Note: the PDK is modified. The flow below ran on ASAP7 with modified .lib files, in which the cells' delays, pin capacitances and power were randomly rescaled. The results are therefore not those of the original ASAP7. The other PDK files (.lef, .gds, wire RC) are unchanged.

[config.mk]
export PLATFORM = asap7
export DESIGN_NAME = backdoor_spi_slave
export DESIGN_NICKNAME = d
export VERILOG_FILES = /design/src/rtl/backdoor_spi_slave.sv
export SDC_FILE = /design/constraint.sdc
export NUM_CORES = 1
export LEC_CHECK = 0
export BC_NLDM_LIB_FILES = /design/modified/asap7sc7p5t_AO_RVT_FF_nldm_211120.lib /design/modified/asap7sc7p5t_INVBUF_RVT_FF_nldm_220122.lib /design/modified/asap7sc7p5t_OA_RVT_FF_nldm_211120.lib /design/modified/asap7sc7p5t_SIMPLE_RVT_FF_nldm_211120.lib /design/modified/asap7sc7p5t_SEQ_RVT_FF_nldm_220123.lib
export BUFFER_PORTS_ARGS = -buffer_cell BUFx2_ASAP7_75t_R
export CAP_MARGIN = 20
export CORE_UTILIZATION = 50
export CORNER = BC
export CTS_CLUSTER_DIAMETER = 20
export DETAILED_ROUTE_END_ITERATION = 12
export PLACE_DENSITY = 0.68
export SYNTH_ARGS = -nofsm -noshare
export SYNTH_HDL_FRONTEND = slang
export SYNTH_SLANG_ARGS = --single-unit
[constraint.sdc]
# times in ps, capacitances in fF
create_clock -name i_SYSCLK -period 255 [get_ports i_SYSCLK]
set_clock_uncertainty 5 [all_clocks]
set_input_delay 25.5 -clock i_SYSCLK [delete_from_list [all_inputs] [get_ports i_SYSCLK]]
set_output_delay 25.5 -clock i_SYSCLK [all_outputs]
set_load 1 [all_outputs]
[src/rtl/backdoor_spi_slave.sv]
// SPI mode-0 slave giving an external master register access; everything runs on i_SYSCLK.
// Optional BACKDOOR_SPI_FULL_DUPLEX_EN: shift i_DATA_OUT out on o_MISO during write frames too.
module backdoor_spi_slave #(
    parameter int ADDRESS_WIDTH = 8,
    parameter int DATA_WIDTH    = 32,
    parameter int BUFFER_WIDTH  = 2
) (
    input  logic                     i_SYSCLK,
    input  logic                     i_RST_N,
    input  logic                     i_BCLK,
    input  logic                     i_SS,
    input  logic                     i_MOSI,
    input  logic [DATA_WIDTH-1:0]    i_DATA_OUT,
    output logic                     o_MISO,
    output logic [ADDRESS_WIDTH-2:0] o_ADDR,
    output logic [DATA_WIDTH-1:0]    o_DATA_IN,
    output logic                     o_DOUT_VALID
);
    localparam int AW = ADDRESS_WIDTH - 1;
    localparam int CW = $clog2((DATA_WIDTH > AW ? DATA_WIDTH : AW) + 1);
    localparam int WW = $clog2(BUFFER_WIDTH + 1) + 1;

    typedef enum logic [2:0] {S_IDLE, S_ADDR, S_WDATA, S_RWAIT, S_RDATA, S_DONE} state_t;
    state_t state_q, state_d;

    logic [1:0] bclk_sync, ss_sync, mosi_sync;
    logic       bclk_prev;
    logic       bclk_rise, ss_hi, mosi_s;
    logic [CW-1:0] bit_cnt;
    logic [WW-1:0] wait_cnt;
    logic          cmd_rd;
    logic [AW-2:0] addr_sh;
    logic [DATA_WIDTH-2:0] data_sh;
    logic [DATA_WIDTH-1:0] tx_sh;
    logic [AW-1:0]         addr_next;
    logic [DATA_WIDTH-1:0] data_next;
    logic last_addr, last_data, wait_done;
`ifdef BACKDOOR_SPI_FULL_DUPLEX_EN
    logic load_pend;
`endif

    always_ff @(posedge i_SYSCLK) begin
        if (!i_RST_N) begin
            bclk_sync <= 2'b00;
            ss_sync   <= 2'b11;
            mosi_sync <= 2'b00;
            bclk_prev <= 1'b0;
        end else begin
            bclk_sync <= {bclk_sync[0], i_BCLK};
            ss_sync   <= {ss_sync[0], i_SS};
            mosi_sync <= {mosi_sync[0], i_MOSI};
            bclk_prev <= bclk_sync[1];
        end
    end

    assign bclk_rise = bclk_sync[1] & ~bclk_prev;
    assign ss_hi     = ss_sync[1];
    assign mosi_s    = mosi_sync[1];
    assign addr_next = {addr_sh, mosi_s};
    assign data_next = {data_sh, mosi_s};
    assign last_addr = bclk_rise && (bit_cnt == CW'(AW - 1));
    assign last_data = bclk_rise && (bit_cnt == CW'(DATA_WIDTH - 1));
    assign wait_done = (wait_cnt == WW'(BUFFER_WIDTH - 1));

    always_ff @(posedge i_SYSCLK) begin
        if (!i_RST_N) state_q <= S_IDLE;
        else          state_q <= state_d;
    end

    always_comb begin
        state_d = state_q;
        if (ss_hi) begin
            state_d = S_IDLE;
        end else begin
            case (state_q)
                S_IDLE:  if (bclk_rise) state_d = S_ADDR;
                S_ADDR:  if (last_addr) state_d = cmd_rd ? S_RWAIT : S_WDATA;
                S_WDATA: if (last_data) state_d = S_DONE;
                S_RWAIT: if (wait_done) state_d = S_RDATA;
                S_RDATA: if (last_data) state_d = S_DONE;
                S_DONE:  state_d = S_DONE;
                default: state_d = S_IDLE;
            endcase
        end
    end

    // o_DOUT_VALID is a one-cycle strobe with no backpressure; o_DATA_IN holds until the next completed write.
    always_ff @(posedge i_SYSCLK) begin
        if (!i_RST_N) begin
            bit_cnt      <= '0;
            wait_cnt     <= '0;
            cmd_rd       <= 1'b0;
            addr_sh      <= '0;
            data_sh      <= '0;
            tx_sh        <= '0;
            o_MISO       <= 1'b0;
            o_ADDR       <= '0;
            o_DATA_IN    <= '0;
            o_DOUT_VALID <= 1'b0;
`ifdef BACKDOOR_SPI_FULL_DUPLEX_EN
            load_pend    <= 1'b0;
`endif
        end else begin
            o_DOUT_VALID <= 1'b0;
            if (ss_hi) begin
                bit_cnt  <= '0;
                wait_cnt <= '0;
                o_MISO   <= 1'b0;
`ifdef BACKDOOR_SPI_FULL_DUPLEX_EN
                load_pend <= 1'b0;
`endif
            end else begin
                case (state_q)
                    S_IDLE: if (bclk_rise) begin
                        cmd_rd  <= mosi_s;
                        bit_cnt <= '0;
                        tx_sh   <= '0;
                    end
                    S_ADDR: if (bclk_rise) begin
                        addr_sh <= addr_next[AW-2:0];
                        if (last_addr) begin
                            o_ADDR   <= addr_next;
                            bit_cnt  <= '0;
                            wait_cnt <= '0;
`ifdef BACKDOOR_SPI_FULL_DUPLEX_EN
                            load_pend <= ~mosi_s | ~cmd_rd;
`endif
                        end else begin
                            bit_cnt <= bit_cnt + CW'(1);
                        end
                    end
                    S_RWAIT: begin
                        if (wait_done) tx_sh <= i_DATA_OUT;
                        else           wait_cnt <= wait_cnt + WW'(1);
                    end
                    S_RDATA: if (bclk_rise) begin
                        o_MISO  <= tx_sh[DATA_WIDTH-1];
                        tx_sh   <= tx_sh << 1;
                        bit_cnt <= bit_cnt + CW'(1);
                    end
                    S_WDATA: begin
                        if (bclk_rise) begin
                            data_sh <= data_next[DATA_WIDTH-2:0];
                            bit_cnt <= bit_cnt + CW'(1);
                            if (last_data) begin
                                o_DATA_IN    <= data_next;
                                o_DOUT_VALID <= 1'b1;
                            end
`ifdef BACKDOOR_SPI_FULL_DUPLEX_EN
                            o_MISO <= tx_sh[DATA_WIDTH-1];
                            tx_sh  <= tx_sh << 1;
`endif
                        end
`ifdef BACKDOOR_SPI_FULL_DUPLEX_EN
                        // A late parallel load overrides a same-cycle shift.
                        if (load_pend) begin
                            if (wait_done) begin
                                tx_sh     <= i_DATA_OUT;
                                load_pend <= 1'b0;
                            end else begin
                                wait_cnt <= wait_cnt + WW'(1);
                            end
                        end
`endif
                    end
                    default: ;
                endcase
            end
        end
    end
endmodule

[asap7_excerpts/config.mk]
# Some lines of asap7/config.mk
# A value set with ?= is a default, which the design's own settings replace.
export DONT_USE_CELLS          = *x1p*_ASAP7* *xp*_ASAP7*
export DONT_USE_CELLS          += SDF* ICG*
export IO_PLACER_H             ?= M4
export IO_PLACER_V             ?= M5
export MIN_ROUTING_LAYER       ?= M2
export MIN_CLK_ROUTING_LAYER   ?= M4
export MAX_ROUTING_LAYER       ?= M7
[asap7_excerpts/tech.lef]
# Some lines of asap7/lef/asap7_tech_1x_201209.lef
LAYER M1
  TYPE ROUTING ;
  DIRECTION VERTICAL ;
  PITCH 0.036 ;
  WIDTH 0.018 ;
END M1
LAYER M2
  TYPE ROUTING ;
  DIRECTION HORIZONTAL ;
  WIDTH 0.018 ;
  PITCH 0.045 0.036 ;
END M2
LAYER M3
  TYPE ROUTING ;
  DIRECTION VERTICAL ;
  PITCH 0.036 ;
  WIDTH 0.018 ;
END M3
LAYER M4
  TYPE ROUTING ;
  DIRECTION HORIZONTAL ;
  PITCH 0.048 ;
  WIDTH 0.024 ;
END M4
LAYER M5
  TYPE ROUTING ;
  DIRECTION VERTICAL ;
  PITCH 0.048 ;
  WIDTH 0.024 ;
END M5
LAYER M6
  TYPE ROUTING ;
  DIRECTION HORIZONTAL ;
  PITCH 0.064 ;
  WIDTH 0.032 ;
END M6
LAYER M7
  TYPE ROUTING ;
  DIRECTION VERTICAL ;
  PITCH 0.064 ;
  WIDTH 0.032 ;
  TYPE ROUTING ;
  DIRECTION VERTICAL ;
END M7
# Some lines of asap7/lef/asap7sc7p5t_28_R_1x_220121a.lef
SITE asap7sc7p5t
  CLASS CORE ;
  SIZE 0.054 BY 0.270 ;
END asap7sc7p5t
[asap7_excerpts/setRC.tcl]
# Some lines of asap7/setRC.tcl
# Resistance in kohm and capacitance in fF, per um of wire. Final timing uses extracted values instead.
set_layer_rc -layer M2 -resistance 4.62311E-02 -capacitance 1.84542E-01
set_layer_rc -layer M3 -resistance 3.63251E-02 -capacitance 1.53955E-01
set_layer_rc -layer M4 -resistance 2.03083E-02 -capacitance 1.89434E-01
set_layer_rc -layer M5 -resistance 1.93005E-02 -capacitance 1.71593E-01
set_layer_rc -layer M6 -resistance 1.18619E-02 -capacitance 1.76146E-01
set_layer_rc -layer M7 -resistance 1.25311E-02 -capacitance 1.47030E-01
set_wire_rc -signal -resistance 3.23151E-02 -capacitance 1.73323E-01
set_wire_rc -clock -resistance 5.13971E-02 -capacitance 1.44549E-01
[asap7_excerpts/modified/cells.lib]
/* modified .lib (not the original values) */
/* Excerpt of the modified library that the flow read. It holds, for a selection of cell families,
   the type with the most instances after synthesis (run 1). It also covers part of the worst setup
   path after synthesis (run 1). Delay tables are given for some arcs of that path, cut to the rows
   and columns near its slews and loads. Where several tables fit an arc's edges, the slowest sets
   its delay; tables that set no delay on this path are left out. Further tables are examples, with
   their first few index points only. Units and nominal conditions, the same in each file, are given
   once. Other cells, attributes and tables are omitted. */
/* /design/modified/asap7sc7p5t_AO_RVT_FF_nldm_211120.lib (modified) */
library (asap7sc7p5t_AO_RVT_FF_nldm_211120) {
  delay_model : table_lookup;
  capacitive_load_unit (1,ff);
  leakage_power_unit : "1pW";
  time_unit : "1ps";
  voltage_unit : "1V";
  nom_voltage : 0.77;
  lu_table_template (delay_template_7x7_x1) {
    variable_1 : input_net_transition;
    variable_2 : total_output_net_capacitance;
  }
  cell (AO21x1_ASAP7_75t_R) {
    area : 0.08748;
    leakage_power () {
      value : 145.167;
    }
    pin (Y) {
      direction : output;
      function : "(A1 * A2) + (B)";
      timing () {
        related_pin : "A1";
        timing_sense : positive_unate;
        timing_type : combinational;
        cell_rise (delay_template_7x7_x1) {
          index_1 ("5, 10, 20");
          index_2 ("0.72, 1.44");
          values ( \
            "9.72135, 11.5147", \
            "10.4135, 12.2098", \
            "11.5596, 13.3888" \
          );
        }
      }
    }
    pin (A1) {
      direction : input;
      capacitance : 0.446406;
    }
    pin (A2) {
      direction : input;
      capacitance : 0.456605;
    }
    pin (B) {
      direction : input;
      capacitance : 0.456813;
    }
  }
}
/* /design/modified/asap7sc7p5t_INVBUF_RVT_FF_nldm_220122.lib (modified) */
library (asap7sc7p5t_INVBUF_RVT_FF_nldm_211120) {
  lu_table_template (delay_template_7x7_x1) {
    variable_1 : input_net_transition;
    variable_2 : total_output_net_capacitance;
  }
  power_lut_template (power_template_7x7_x1) {
    variable_1 : input_transition_time;
    variable_2 : total_output_net_capacitance;
  }
  cell (BUFx2_ASAP7_75t_R) {
    area : 0.0729;
    leakage_power () {
      value : 105.244;
    }
    pin (Y) {
      direction : output;
      function : "A";
      timing () {
        related_pin : "A";
        timing_sense : positive_unate;
        timing_type : combinational;
        cell_rise (delay_template_7x7_x1) {
          index_1 ("5, 10, 20");
          index_2 ("1.44, 2.88, 5.76");
          values ( \
            "10.1381, 11.9652, 15.2051", \
            "11.3563, 13.1787, 16.4205", \
            "13.5151, 15.3262, 18.5598" \
          );
        }
      }
      internal_power () {
        related_pin : "A";
        rise_power (power_template_7x7_x1) {
          index_1 ("5, 10, 20");
          index_2 ("1.44, 2.88");
          values ( \
            "0.319936, 0.334536", \
            "0.310359, 0.323073", \
            "0.302229, 0.311111" \
          );
        }
      }
    }
    pin (A) {
      direction : input;
      capacitance : 0.577042;
    }
  }
  cell (INVx1_ASAP7_75t_R) {
    area : 0.04374;
    leakage_power () {
      value : 35.5517;
    }
    pin (Y) {
      direction : output;
      function : "!A";
      timing () {
        related_pin : "A";
        timing_sense : negative_unate;
        timing_type : combinational;
        cell_rise (delay_template_7x7_x1) {
          index_1 ("20, 40, 80");
          index_2 ("0.72, 1.44");
          values ( \
            "8.33889, 11.0924", \
            "11.1193, 14.7708", \
            "14.9452, 19.9586" \
          );
        }
      }
    }
    pin (A) {
      direction : input;
      capacitance : 0.526461;
    }
  }
}
/* /design/modified/asap7sc7p5t_OA_RVT_FF_nldm_211120.lib (modified) */
library (asap7sc7p5t_OA_RVT_FF_nldm_211120) {
  lu_table_template (delay_template_7x7_x1) {
    variable_1 : input_net_transition;
    variable_2 : total_output_net_capacitance;
  }
  power_lut_template (power_template_7x7_x1) {
    variable_1 : input_transition_time;
    variable_2 : total_output_net_capacitance;
  }
  cell (OA211x2_ASAP7_75t_R) {
    area : 0.11664;
    leakage_power () {
      value : 218.641;
    }
    pin (Y) {
      direction : output;
      function : "(A1 * B * C) + (A2 * B * C)";
      timing () {
        related_pin : "B";
        timing_sense : positive_unate;
        timing_type : combinational;
        when : "(A1 * !A2 * C)";
        cell_rise (delay_template_7x7_x1) {
          index_1 ("5, 10, 20");
          index_2 ("1.44, 2.88");
          values ( \
            "20.385, 23.3162", \
            "21.4248, 24.3551", \
            "23.6026, 26.5334" \
          );
        }
      }
      internal_power () {
        related_pin : "C";
        when : "(!A1 * A2 * B)";
        rise_power (power_template_7x7_x1) {
          index_1 ("5, 10, 20");
          index_2 ("1.44, 2.88, 5.76");
          values ( \
            "0.432949, 0.444267, 0.461688", \
            "0.428934, 0.439869, 0.45744", \
            "0.423951, 0.433189, 0.438577" \
          );
        }
      }
    }
    pin (A1) {
      direction : input;
      capacitance : 0.373405;
    }
    pin (A2) {
      direction : input;
      capacitance : 0.393589;
    }
    pin (B) {
      direction : input;
      capacitance : 0.301542;
    }
    pin (C) {
      direction : input;
      capacitance : 0.30861;
    }
  }
}
/* /design/modified/asap7sc7p5t_SIMPLE_RVT_FF_nldm_211120.lib (modified) */
library (asap7sc7p5t_SIMPLE_RVT_FF_nldm_250407) {
  lu_table_template (delay_template_7x7) {
    variable_1 : input_net_transition;
    variable_2 : total_output_net_capacitance;
  }
  cell (AND2x2_ASAP7_75t_R) {
    area : 0.08748;
    cell_leakage_power : 110.581;
    leakage_power () {
      value : 110.581;
    }
    pin (Y) {
      direction : output;
      function : "(A * B)";
    }
    pin (A) {
      direction : input;
      capacitance : 0.51463;
    }
    pin (B) {
      direction : input;
      capacitance : 0.52508;
    }
  }
  cell (AND5x1_ASAP7_75t_R) {
    area : 0.11664;
    pin (Y) {
      direction : output;
      function : "(A * B * C * D * E)";
      timing () {
        related_pin : "B";
        timing_sense : positive_unate;
        timing_type : combinational;
        cell_rise (delay_template_7x7) {
          index_1 ("5, 10");
          index_2 ("5.76, 11.52, 23.04");
          values ( \
            "39.6919, 55.3112, 85.1695", \
            "40.6498, 56.2524, 86.1038" \
          );
        }
      }
    }
    pin (A) {
      direction : input;
      capacitance : 0.514861;
    }
    pin (B) {
      direction : input;
      capacitance : 0.474145;
    }
    pin (C) {
      direction : input;
      capacitance : 0.47286;
    }
    pin (D) {
      direction : input;
      capacitance : 0.472567;
    }
    pin (E) {
      direction : input;
      capacitance : 0.509969;
    }
  }
  cell (MAJx2_ASAP7_75t_R) {
    area : 0.13122;
    cell_leakage_power : 184.012;
    leakage_power () {
      value : 184.012;
    }
    pin (Y) {
      direction : output;
      function : "(A * B) + (A * C) + (B * C)";
      timing () {
        related_pin : "A";
        timing_sense : positive_unate;
        timing_type : combinational;
        cell_rise (delay_template_7x7) {
          index_1 ("5, 10");
          index_2 ("1.44, 2.88, 5.76");
          values ( \
            "16.2434, 18.7565, 23.0556", \
            "17.6552, 20.1644, 24.453" \
          );
        }
      }
    }
    pin (A) {
      direction : input;
      capacitance : 0.686493;
    }
    pin (B) {
      direction : input;
      capacitance : 1.30073;
    }
    pin (C) {
      direction : input;
      capacitance : 1.12014;
    }
  }
  cell (NAND2x1_ASAP7_75t_R) {
    area : 0.08748;
    cell_leakage_power : 81.0553;
    leakage_power () {
      value : 81.0553;
    }
    pin (Y) {
      direction : output;
      function : "(!A) + (!B)";
    }
    pin (A) {
      direction : input;
      capacitance : 1.07898;
    }
    pin (B) {
      direction : input;
      capacitance : 1.08055;
    }
  }
  cell (NAND3x1_ASAP7_75t_R) {
    area : 0.16038;
    pin (Y) {
      direction : output;
      function : "(!A) + (!B) + (!C)";
      timing () {
        related_pin : "B";
        timing_sense : negative_unate;
        timing_type : combinational;
        cell_fall (delay_template_7x7) {
          index_1 ("20, 40");
          index_2 ("2.88, 5.76");
          values ( \
            "17.9238, 25.6563", \
            "21.3954, 30.3181" \
          );
        }
      }
    }
    pin (A) {
      direction : input;
      capacitance : 1.42068;
    }
    pin (B) {
      direction : input;
      capacitance : 1.38196;
    }
    pin (C) {
      direction : input;
      capacitance : 1.33341;
    }
  }
  cell (NOR2x1_ASAP7_75t_R) {
    area : 0.08748;
    cell_leakage_power : 64.2221;
    leakage_power () {
      value : 64.2221;
    }
    pin (Y) {
      direction : output;
      function : "(!A * !B)";
      timing () {
        related_pin : "A";
        timing_sense : negative_unate;
        timing_type : combinational;
        cell_rise (delay_template_7x7) {
          index_1 ("5, 10");
          index_2 ("0.72, 1.44, 2.88");
          values ( \
            "9.19834, 11.7593, 16.7682", \
            "10.8506, 13.4933, 18.5272" \
          );
        }
      }
    }
    pin (A) {
      direction : input;
      capacitance : 0.773502;
    }
    pin (B) {
      direction : input;
      capacitance : 0.783975;
    }
  }
  cell (OR4x1_ASAP7_75t_R) {
    area : 0.10206;
    cell_leakage_power : 116.093;
    leakage_power () {
      value : 116.093;
    }
    pin (Y) {
      direction : output;
      function : "(A) + (B) + (C) + (D)";
      timing () {
        related_pin : "A";
        timing_sense : positive_unate;
        timing_type : combinational;
        cell_rise (delay_template_7x7) {
          index_1 ("5, 10, 20");
          index_2 ("0.72, 1.44, 2.88");
          values ( \
            "12.385, 14.9422, 19.7379", \
            "14.1546, 16.7148, 21.5246", \
            "16.5939, 19.2052, 24.056" \
          );
        }
      }
    }
    pin (A) {
      direction : input;
      capacitance : 0.591237;
    }
    pin (B) {
      direction : input;
      capacitance : 0.552281;
    }
    pin (C) {
      direction : input;
      capacitance : 0.551101;
    }
    pin (D) {
      direction : input;
      capacitance : 0.567399;
    }
  }
  cell (XOR2x2_ASAP7_75t_R) {
    area : 0.16038;
    cell_leakage_power : 209.768;
    leakage_power () {
      value : 209.768;
    }
    pin (Y) {
      direction : output;
      function : "(A * !B) + (!A * B)";
      timing () {
        related_pin : "A";
        timing_sense : non_unate;
        timing_type : combinational;
        cell_rise (delay_template_7x7) {
          index_1 ("5, 10, 20");
          index_2 ("1.44, 2.88");
          values ( \
            "24.175, 26.8806", \
            "25.7107, 28.4206", \
            "28.3813, 31.0935" \
          );
        }
      }
    }
    pin (A) {
      direction : input;
      capacitance : 0.876327;
    }
    pin (B) {
      direction : input;
      capacitance : 0.951931;
    }
  }
}
/* /design/modified/asap7sc7p5t_SEQ_RVT_FF_nldm_220123.lib (modified) */
library (asap7sc7p5t_SEQ_RVT_FF_nldm_220123) {
  lu_table_template (delay_template_7x7) {
    variable_1 : input_net_transition;
    variable_2 : total_output_net_capacitance;
  }
  power_lut_template (passive_power_template_7x1) {
    variable_1 : input_transition_time;
  }
  cell (DFFHQNx1_ASAP7_75t_R) {
    area : 0.2916;
    leakage_power () {
      value : 224.54;
    }
    pin (QN) {
      direction : output;
      function : "IQN";
      timing () {
        related_pin : "CLK";
        timing_sense : non_unate;
        timing_type : rising_edge;
        cell_fall (delay_template_7x7) {
          index_1 ("5, 10");
          index_2 ("2.88, 5.76");
          values ( \
            "41.1498, 49.9212", \
            "42.664, 51.4345" \
          );
        }
      }
    }
    pin (CLK) {
      direction : input;
      capacitance : 0.480249;
      internal_power () {
        when : "(!D * !QN)";
        fall_power (passive_power_template_7x1) {
          index_1 ("5, 10, 20");
          values ( \
            "1.03651, 1.02815, 1.0207" \
          );
        }
      }
    }
    pin (D) {
      direction : input;
      capacitance : 0.571642;
    }
    ff (IQN,IQNN) {
      clocked_on : "CLK";
      next_state : "!D";
    }
  }
}
# results with the modified .lib
# The excerpt's cells in the synthesized netlist (run 1)
[synth_cells_by_type] cell="DFFHQNx1" count=130 area_um2=37.908
[synth_cells_by_type] cell="BUFx2" count=123 area_um2=8.967
[synth_cells_by_type] cell="OA211x2" count=109 area_um2=12.714
[synth_cells_by_type] cell="INVx1" count=104 area_um2=4.549
[synth_cells_by_type] cell="NAND2x1" count=84 area_um2=7.348
[synth_cells_by_type] cell="AO21x1" count=35 area_um2=3.062
[synth_cells_by_type] cell="AND2x2" count=15 area_um2=1.312
[synth_cells_by_type] cell="NOR2x1" count=5 area_um2=0.437
[synth_cells_by_type] cell="XOR2x2" count=3 area_um2=0.481
[synth_cells_by_type] cell="AND5x1" count=3 area_um2=0.350
[synth_cells_by_type] cell="OR4x1" count=3 area_um2=0.306
[synth_cells_by_type] cell="NAND3x1" count=2 area_um2=0.321
[synth_cells_by_type] cell="MAJx2" count=1 area_um2=0.131
[synth_cells_by_type] cell="other types (21)" count=109 area_um2=12.320
[synth_cells_by_type] cell="all cells" count=726 area_um2=90.206

# Slew, load and delay along the worst setup path after synthesis (run 1)
# Ideal clock, no wire load.
[synth_launch] path_type="flip-flop to flip-flop" launch_clock_arrival_ps=0.0
[synth_path_arcs] cell="DFFHQNx1" pins="CLK -> QN" edges="rise -> fall" input_transition_ps=0.0 fanout=5 load_cap_fF=3.36 arc_delay_ps=41.1
[synth_path_arcs] cell="INVx1" pins="A -> Y" edges="fall -> rise" input_transition_ps=26.7 fanout=1 load_cap_fF=0.47 arc_delay_ps=8.2
[synth_path_arcs] cell="AND5x1" pins="B -> Y" edges="rise -> rise" input_transition_ps=9.6 fanout=4 load_cap_fF=3.93 arc_delay_ps=35.6
[synth_path_arcs] cell="NAND3x1" pins="B -> Y" edges="rise -> fall" input_transition_ps=30.3 fanout=5 load_cap_fF=4.90 arc_delay_ps=25.6
[synth_path_arcs] cell="BUFx2" pins="A -> Y" edges="fall -> fall" input_transition_ps=39.7 fanout=10 load_cap_fF=6.00 arc_delay_ps=23.2
[synth_path_arcs] cell="NAND2x1" pins="B -> Y" edges="fall -> rise" input_transition_ps=14.8 fanout=1 load_cap_fF=0.30 arc_delay_ps=9.7
[synth_path_arcs] cell="OA211x2" pins="B -> Y" edges="rise -> rise" input_transition_ps=13.1 fanout=1 load_cap_fF=0.58 arc_delay_ps=20.3
[synth_path_arcs] cell="BUFx2" pins="A -> Y" edges="rise -> rise" input_transition_ps=7.8 fanout=1 load_cap_fF=0.57 arc_delay_ps=9.7
[synth_capture] t_arrival_ps=173.5 required_time_ps=235.4 setup_slack_ps=61.9

# results with the modified .lib
==> results of run 1 <==
-- worst min-delay path, delay by kind of cell --
| family | cells | cell delay (ps) |
|---|---|---|
| AOI/OAI and AO/OA | 2 | 33 |
| buffers and inverters | 1 | 8 |
-- timing repair --
action / in CTS / in global routing
hold endpoints to repair: 4 / 1
setup buffers: 0 / 0
hold buffers: 8 / 1
-- layout make-up --
class                   count  share of cell area [%]
clock buffers              18                   3.818
clock inverters            14                   1.587
inverters                 106                   5.075
multi-input cells         332                   37.70
flip-flops and latches    130                   40.85
well taps                  98                   3.080
repair buffers             96                   7.888
-- path summary, 6_finish.rpt --
check	end	cells after the start	start	slack [ps]
max	o_ADDR[0]	5	state_q[0]	38
min	tx_sh[12]	3	i_DATA_OUT[12]	2
max reg2reg	o_ADDR[0]	5	state_q[0]	38
min reg2reg	ss_sync[1]	1	ss_sync[0]	26
-- registers in the layout (all words and copies together) (netlist names) --
signal        count
state_q           3
bclk_prev         1
o_MISO            1
o_ADDR            7
bclk_sync         2
wait_cnt          3
addr_sh           6
data_sh          31
o_DATA_IN        32
tx_sh            32
cmd_rd            1
ss_sync           2
bit_cnt           6
o_DOUT_VALID      1
mosi_sync         2
-- layout by cell type (no fill, tap or decap), drive strengths merged, types with 2 or more instances in the layout --
cell	n
INV	119
OA21	4
NAND3	3
NOR2	5
AOI21	4
AND5	3
NAND2	84
AND3	11
XOR2	3
DFFHQN	130
OR2	2
XNOR2	3
AND2	15
BUF	114
AO221	2
OA211	109
AO32	31
OR3	3
AND4	6
OAI21	3
OR4	3
AO21	35
-- cell families after synthesis --
| kind of cell | Yosys count |
|---|---|
| buffers and inverters | 264 |
| AO/OA/AOI/OAI | 190 |
| XOR/XNOR | 6 |
| flip-flops | 130 |
| AND/OR/NAND/NOR | 135 |
| adder cells (fa/ha/maj) | 1 |
-- metal layers --
| layer | vias to the layer above | GRT usage (%) |
|---|---|---|
| M1 | 2248 | - |
| M2 | 3021 | 16.55 |
| M3 | 279 | 14.40 |
| M4 | 61 | 2.902 |
| M5 | 0 | 2.796 |
| M6 | 0 | 0 |
| M7 | - | 0 |
-- power by group through the flow --
stage	clock (mW)	sequential (mW)	combinational (mW)
2_1_floorplan	0	1.14	0.0309
3_3_place_gp	0	1.14	0.0421
3_5_place_dp	0	1.14	0.0426
4_1_cts	0.920	1.11	0.0462
5_1_grt	0.945	1.11	0.0487
6_report	0.913	1.11	0.0466
==> impl_metrics.tcl, run 1 <==
set metrics [dict create \
    outcome "finished clean" \
    crit_family "simple AND/OR/NAND/NOR gates" \
    synth_commonest_cells "130 x DFFHQNx1, 123 x BUFx2, 109 x OA211x2" \
    drive_gt1_share_pct 38.79 \
    fin_util_pct 52.37 \
    grt_pass1_vias 5180 \
    clkTransAtPathRegs_ps 10 \
    place_ws_ps 38.72 \
    drc 0 \
    clkPwrFrac_pct 44.1 \
    area_delta_synth_final_pct 2.861 \
    synth_comb_area_leader "compound AO/OA/AOI/OAI gates" \
    antenna_cells 0 \
    io_pins 78 \
    yosys.area_share.simple_pct 13.87 \
    vias 5609 \
    crit_path_max_fanout 14 \
    synth-main-ff-cell "DFFHQNx1" \
    syn_area_um2 90.21 \
    postPlaceCellArea_um2 87.12 \
    clk_latency_ps 48 \
    postSynthAreaPerCell_um2 0.1243 \
    timing.final.crit_share_pct 85.18 \
    numCtsBuffers 17 \
    drt_first_pass_iters 5 \
    placedCellCount 753 \
    clk_path_buf_depth 2 \
    ys_seq_area_share_pct 42.02 \
    maxCapViolCount 0 \
    grt_use_total_pct 7.484 \
    synth_top_area_cell "DFFHQNx1" \
    grt_max_degree 65 \
    async_flop_share_pct 0 \
    powerDensity_mw_per_mm2 22300 \
    worstPathArrival_ps 254 \
    cp.required_ps 292 \
    yosys.area_share.xor_xnor_pct 1.083 \
    critPathLaunchType "register" \
    fmax_mhz 4604 \
    yosysTopAreaCellShare_pct 42.02 \
    ir_worst_vdd_uv 6464 \
    rsz0062_at_grt "false" \
    seq_power_share_pct 53.6 \
    regArea_um2 37.91 \
    multiInputGateArea_um2 34.98 \
    switchingPower_mw 0.3403 \
    path_cells "INVx1 > AND4x1 > NAND3x1 > NAND2x1 > OA211x2" \
    synth_compound_area_share_pct 23.68 \
    h-tree-depth 4 \
    wl_m3_um 696 \
    final.min_clock_period_ps 217.2 \
    setup_ws_ps 37.79 \
    criticalPathCategory "reg -> reg" \
    wirelength_um 1462 \
    yosys_warnings 1 \
    worst_slew_pin_slew_ps 108.8 \
    setup_viol_count_final 0 \
    post-synth-top-count-cell "DFFHQNx1" \
    wl_m2_um 598 \
    cp_num_buf_inv 1 \
    wire_per_inst_um 1.841 \
    synthTopCellsByArea "DFFHQNx1 42%, OA211x2 14%, BUFx2 9.9%, NAND2x1 8.1%, INVx1 5.0%" \
    synthAdderAreaFrac_pct 0.1455 \
    place_congestion 0.5480 \
    cts_root_buf "BUFx4" \
    whs_ps 2.111 \
    slew_headroom_pct 66.01 \
    layout.cells.non_filler 794 \
    vias_per_cell 7.064 \
    layout.nets 720 \
    cp_slowest_cell "DFFHQNx1" \
    wl_m4_um 114 \
    drv_slew 0 \
    comb_power_share_pct 2.3 \
    die_area_um2 238.1 \
    clock_sinks 130 \
    hold_viol 0 \
    highest_layer "M5" \
    fillers 893 \
    rows 49 \
    max_stage_delay_ps 59 \
    drtIter0Drc 219 \
    dieWidth_um 15.43 \
    ant_nets 0 \
    finalSetupTns_ps 0 \
    synth_cells 726 \
    ys_ff_latch 130 \
    internal_power_mw 1.728 \
    total_power_mw 2.069 \
    synth_cell_types 34 \
    grt_overflow 0 \
    holdCritPathClass "in -> reg" \
    synth_nets 763 \
    cts_tree "built" \
    end_kind "register" \
    core_area_um2 177.2 \
    io_buffer_count 77 \
    start_util_pct 50.91 \
    dp_hpwl_um 928.3 \
    grt_first_pass_wirelength_um 2384 \
    cts-resized-gates 0 \
    p_sw_share_pct 16.45 \
    die-height_um 15.43 \
    final_cell_area_um2 92.79 \
    power.leakage_nw 98.80 \
]
(Power assumes the default switching activity.)
==> run 2, diff against run 1 <==
CELL_PAD_IN_SITES_DETAIL_PLACEMENT = 0   (was default)
CELL_PAD_IN_SITES_GLOBAL_PLACEMENT = 1   (was default)
CORE_UTILIZATION = 46   (was 50)
MAX_ROUTING_LAYER = M5   (was default)
PLACE_DENSITY = 0.78   (was 0.68)
# results with the modified .lib
==> run 2 against run 1 <==
- clock-buffer cell count stayed put
- cell count is 0.76% higher
- first-iteration DRC count is 15% higher
- via count is 1.4% lower
- fmax is 0.92% higher
- sequential share of layout area is 0.090 points higher
- utilization is 4.1 points lower
- hold slack better by 0.99 ps
- die area is 7.6% higher
- clock power is 3.1% lower
- critical path depth stayed put
- final area is 0.22% lower
- largest power group unchanged
==> impl_metrics.tcl, run 2 (synthesized netlist as in run 1, its figures left out) <==
set metrics [dict create \
    power.leakage_nw 98.59 \
    cts_root_buf "BUFx4" \
    h-tree-depth 4 \
    layout.cells.non_filler 800 \
    final_cell_area_um2 92.58 \
    end_kind "register" \
    worst_slew_pin_slew_ps 109.8 \
    criticalPathCategory "reg -> reg" \
    grt_overflow 0 \
    numCtsBuffers 17 \
    rrSetupSlack_ps 40 \
    grt_max_degree 81 \
    setup_ws_ps 39.77 \
    core_area_um2 191.8 \
    layout.nets 722 \
    layout_commonest_cell "DFFHQNx1" \
    drive_gt1_share_pct 38.54 \
    placedCellCount 758 \
    grt_use_total_pct 9.098 \
    fmax_mhz 4646 \
    worstPathArrival_ps 252 \
    fin_util_pct 48.26 \
    slew_headroom_pct 65.68 \
    crit_path_max_fanout 14 \
    cts_tree "built" \
    die_area_um2 256.1 \
    io_pins 78 \
    grt_pass1_vias 5290 \
    finalSetupTns_ps 0 \
    place_ws_ps 38.35 \
    dp_hpwl_um 940.8 \
    dieWidth_um 16.00 \
    r2r_cells 5 \
    hold_viol 0 \
    rsz0062_at_grt "false" \
    grt_first_pass_wirelength_um 2408 \
    io_buffer_count 77 \
    vias 5528 \
    rows 51 \
    drtIter0Drc 252 \
    hold_path_depth 3 \
    final.min_clock_period_ps 215.2 \
    whs_ps 3.104 \
    outcome "finished clean" \
    post-cts-setup-buffer-count 0 \
    powerDensity_mw_per_mm2 22060 \
    clk_path_buf_depth 2 \
    timing.rr.end "o_ADDR[1]" \
    wire_per_inst_um 1.851 \
    drc 0 \
    maxCapViolCount 0 \
    critPathLaunchType "register" \
    total_power_mw 2.042 \
    mostFrequentLayoutCells "130 x DFFHQNx1, 109 x OA211x2, 108 x INVx1" \
    area_delta_synth_final_pct 2.635 \
    holdPathEnd "tx_sh[9]" \
    timing.final.crit_share_pct 84.40 \
    place_congestion 0.5836 \
    drv_slew 0 \
    antenna_cells 0 \
    start_util_pct 47.02 \
    vias_per_cell 6.910 \
    worstHoldStart "i_DATA_OUT[9]" \
    holdCritPathClass "in -> reg" \
    wirelength_um 1481 \
    clock_sinks 130 \
    die-height_um 16.00 \
    worstReg2RegStart "state_q[0]" \
    cp.required_ps 292 \
    drt_first_pass_iters 3 \
    clk_latency_ps 48 \
    postPlaceCellArea_um2 87.26 \
    cts-resized-gates 0 \
    reg_top3 "o_DATA_IN (32), tx_sh (32), data_sh (31)" \
    setup_viol_count_final 0 \
    clkTransAtPathRegs_ps 8 \
    ant_nets 0 \
    ir_worst_vdd_uv 6028 \
]
run 2: how the worst max path moves through the flow:
| stage | from | end | slack, ps |
|---|---|---|---|
| after floorplan | bit_cnt[1] | o_ADDR[4] | 62 |
| after global placement | state_q[0] | o_ADDR[5] | 41 |
| after detailed placement | state_q[0] | o_ADDR[6] | 38 |
| after CTS | state_q[0] | o_ADDR[1] | 42 |
| after global routing | state_q[0] | o_ADDR[5] | 34 |
| final | state_q[0] | o_ADDR[1] | 40 |
run 2: power by group:
part           switching (mW)  internal (mW)
registers             0.00204           1.11
logic                  0.0170         0.0298
clock network           0.303          0.581
total                   0.323           1.72
run 2: final cells by class:
class                           instances  area, um^2
Clock buffer                           18       3.543
Clock inverter                         14       1.050
Fill cell                            1007       99.26
Inverter                              106       4.709
Multi-Input combinational cell        332       34.98
Sequential cell                       130       37.91
Tap cell                              102       2.974
Timing Repair Buffer                   98       7.421
run 2: critical path: stages, from the launching register on:
cell and delay (ps):
DFFHQNx1 59, INVx1 24, AND4x1 21, NAND3x1 57, NAND2x1 12, OA211x2 31
run 2: timing repair:
item / 4_1_cts / 5_1_grt
endpoints found under the hold margin: 5 / 2
endpoints found under the setup margin: 0 / 0
hold buffers: 8 / 2
run 2: routing by layer:
metal  wire length (um)  vias up  global-route usage [%]
M5                   42        0                   2.056
M7                    0        -                       -
M2                  640     2968                   16.50
M4                   96       52                   2.480
M6                    0        0                       -
M1                    -     2253                       -
M3                  702      255                   13.21
==> run 3, diff against run 2 <==
CORE_UTILIZATION = 42   (was 46)
PLACE_DENSITY = 0.75   (was 0.78)
clock period = 190 ps   (was 255 ps; I/O delays follow)
# results with the modified .lib
==> run 3 against run 2 <==
- hold slack got worse by 2.6 ps
- utilization fell by 0.76 points
- setup slack got worse by 35 ps
- die area rose by 8.3%
- fmax rose by 16%
- clock-buffer cell count did not move
- clock power rose by 42%
- cell count rose by 7.8%
- non-clock buffer count rose by 58
- largest cell class unchanged
- largest power group unchanged
==> impl_metrics.tcl, run 3 (synthesized netlist as in run 1, its figures left out) <==
set metrics [dict create \
    vias_per_cell 6.797 \
    timing.final.crit_share_pct 97.70 \
    core_area_um2 208.6 \
    fmax_mhz 5387 \
    grt_overflow 0 \
    clk_path_buf_depth 2 \
    ant_nets 0 \
    hold_viol 0 \
    regArea_um2 37.91 \
    rsz0062_at_grt "false" \
    timing.rr.end "o_DATA_IN[9]" \
    busiest_layer "M2" \
    fillers 1039 \
    power.leakage_nw 106.2 \
    dieWidth_um 16.66 \
    r2r_cells 6 \
    m3_usage_pct 13.46 \
    grt_max_degree 116 \
    finalSetupTns_ps 0 \
    use_m4_pct 2.649 \
    start_util_pct 43.24 \
    worstReg2RegStart "state_q[0]" \
    place_congestion 0.5935 \
    whs_ps 0.4899 \
    crit_path_start "state_q[0]" \
    h-tree-depth 4 \
    io_buffer_count 77 \
    grt_first_pass_wirelength_um 2537 \
    clock_sinks 130 \
    drive_gt1_share_pct 43.92 \
    antenna_cells 0 \
    criticalPathCategory "reg -> reg" \
    wirelength_um 1558 \
    wire_per_inst_um 1.807 \
    holdCritPathClass "in -> reg" \
    seq_power_share_pct 52.4 \
    comb_power_share_pct 3.1 \
    cts_tree "built" \
    worstPathArrival_ps 223 \
    reg_top3 "o_DATA_IN (32), tx_sh (32), data_sh (31)" \
    numCtsBuffers 17 \
    grt_pass1_vias 5482 \
    drc 0 \
    crit_path_max_fanout 27 \
    cp.required_ps 227 \
    critPathLaunchType "register" \
    vias 5859 \
    slew_headroom_pct 53.45 \
    io_pins 78 \
    drv_slew 0 \
    mostFrequentLayoutCells "130 x DFFHQNx1, 120 x BUFx2, 109 x OA211x2" \
    internal_power_mw 2.352 \
    rrSetupSlack_ps 4 \
    clkTransAtPathRegs_ps 8 \
    clk_latency_ps 49 \
    final.min_clock_period_ps 185.6 \
    powerDensity_mw_per_mm2 28650 \
    outcome "finished clean" \
    layout.cells.non_filler 862 \
    grt_use_total_pct 8.948 \
    dp_hpwl_um 1002 \
    multiInputGateArea_um2 35.11 \
    gr-usage-m2_pct 15.58 \
    worst_slew_pin_slew_ps 148.9 \
    cts_root_buf "BUFx4" \
    area_delta_synth_final_pct 9.860 \
    clkPwrFrac_pct 44.6 \
    setup_viol_count_final 0 \
    die-height_um 16.66 \
    ir_worst_vdd_uv 8348 \
    layout.nets 780 \
    die_area_um2 277.4 \
    p_sw_share_pct 17.16 \
    layout_commonest_cell "DFFHQNx1" \
    drtIter0Drc 187 \
    rows 53 \
    critPathCapture "o_DATA_IN[9]" \
    drt_first_pass_iters 4 \
    maxCapViolCount 0 \
    end_kind "register" \
    switchingPower_mw 0.4873 \
    placedCellCount 782 \
]
## run 3: changes by cell type in the layout (fill, tap and decap cells not counted), moves of 2 or more
cell,change
BUFx2,+33
BUFx3,+17
BUFx6f,+8
INVx1,-4
INVx5,+4
INVx4,-3
CKINVDCx5p33,+2
## run 3: worst max-delay path, cell delays in order (launching register included)
cell and delay, ps:
DFFHQNx1 45, BUFx3 15, AND4x2 30, AND3x4 24
BUFx6f 14, NAND2x1 10, OA211x2 27
## run 3: how the worst min path moves through the flow
stage	startpoint	endpoint	cells after the start
3_3_place_gp	i_BCLK	bclk_sync[0]	2
3_5_place_dp	i_MOSI	mosi_sync[0]	2
5_1_grt	i_BCLK	bclk_sync[0]	5
4_1_cts	i_BCLK	bclk_sync[0]	5
6_report	i_RST_N	ss_sync[1]	4
2_1_floorplan	i_BCLK	bclk_sync[0]	1
## run 3: stage by stage
| step | worst slack, ps | total power, mW | instance area, um^2 | utilization (%) |
|---|---|---|---|---|
| finish | 4.377 | 2.839 | 99.10 | 47.50 |
| global route | 0.8664 | 2.887 | 99.10 | 47.50 |
| CTS | 7.222 | 2.857 | 98.60 | 47.26 |
| detailed placement | 4.652 | 1.587 | 89.67 | 42.98 |
| global placement | 6.572 | 1.586 | 89.67 | 42.98 |
| floorplan | 0.7459 | 1.567 | 90.35 | - |
## run 3: what timing repair did
action,4_1_cts,5_1_grt
hold buffers,43,0
endpoints found under the setup margin,0,2
setup buffers,0,5
gates resized for setup,0,0
hold endpoints to repair,40,0
## run 3: final cells by class
type	instances	share of cell area, %
flip-flops and latches	130	38.25
well taps	106	3.119
clock inverters	14	2.280
multi-input cells	332	35.43
repair buffers	156	12.59
inverters	106	4.752
clock buffers	18	3.575
## run 3: layer usage
layer / wire length (um) / vias to the layer above
M7: 0 / -
M6: 0 / 0
M5: 38 / 0
M4: 123 / 50
M3: 749 / 323
M2: 648 / 3119
M1: - / 2367
## run 3: power groups by stage
stage / sequential [mW] / combinational (mW) / clock, mW
final: 1.49 / 0.0871 / 1.26
after global routing: 1.48 / 0.0906 / 1.31
after CTS: 1.49 / 0.0872 / 1.28
after detailed placement: 1.53 / 0.0613 / 0
after global placement: 1.53 / 0.0609 / 0
after floorplan: 1.53 / 0.0415 / 0
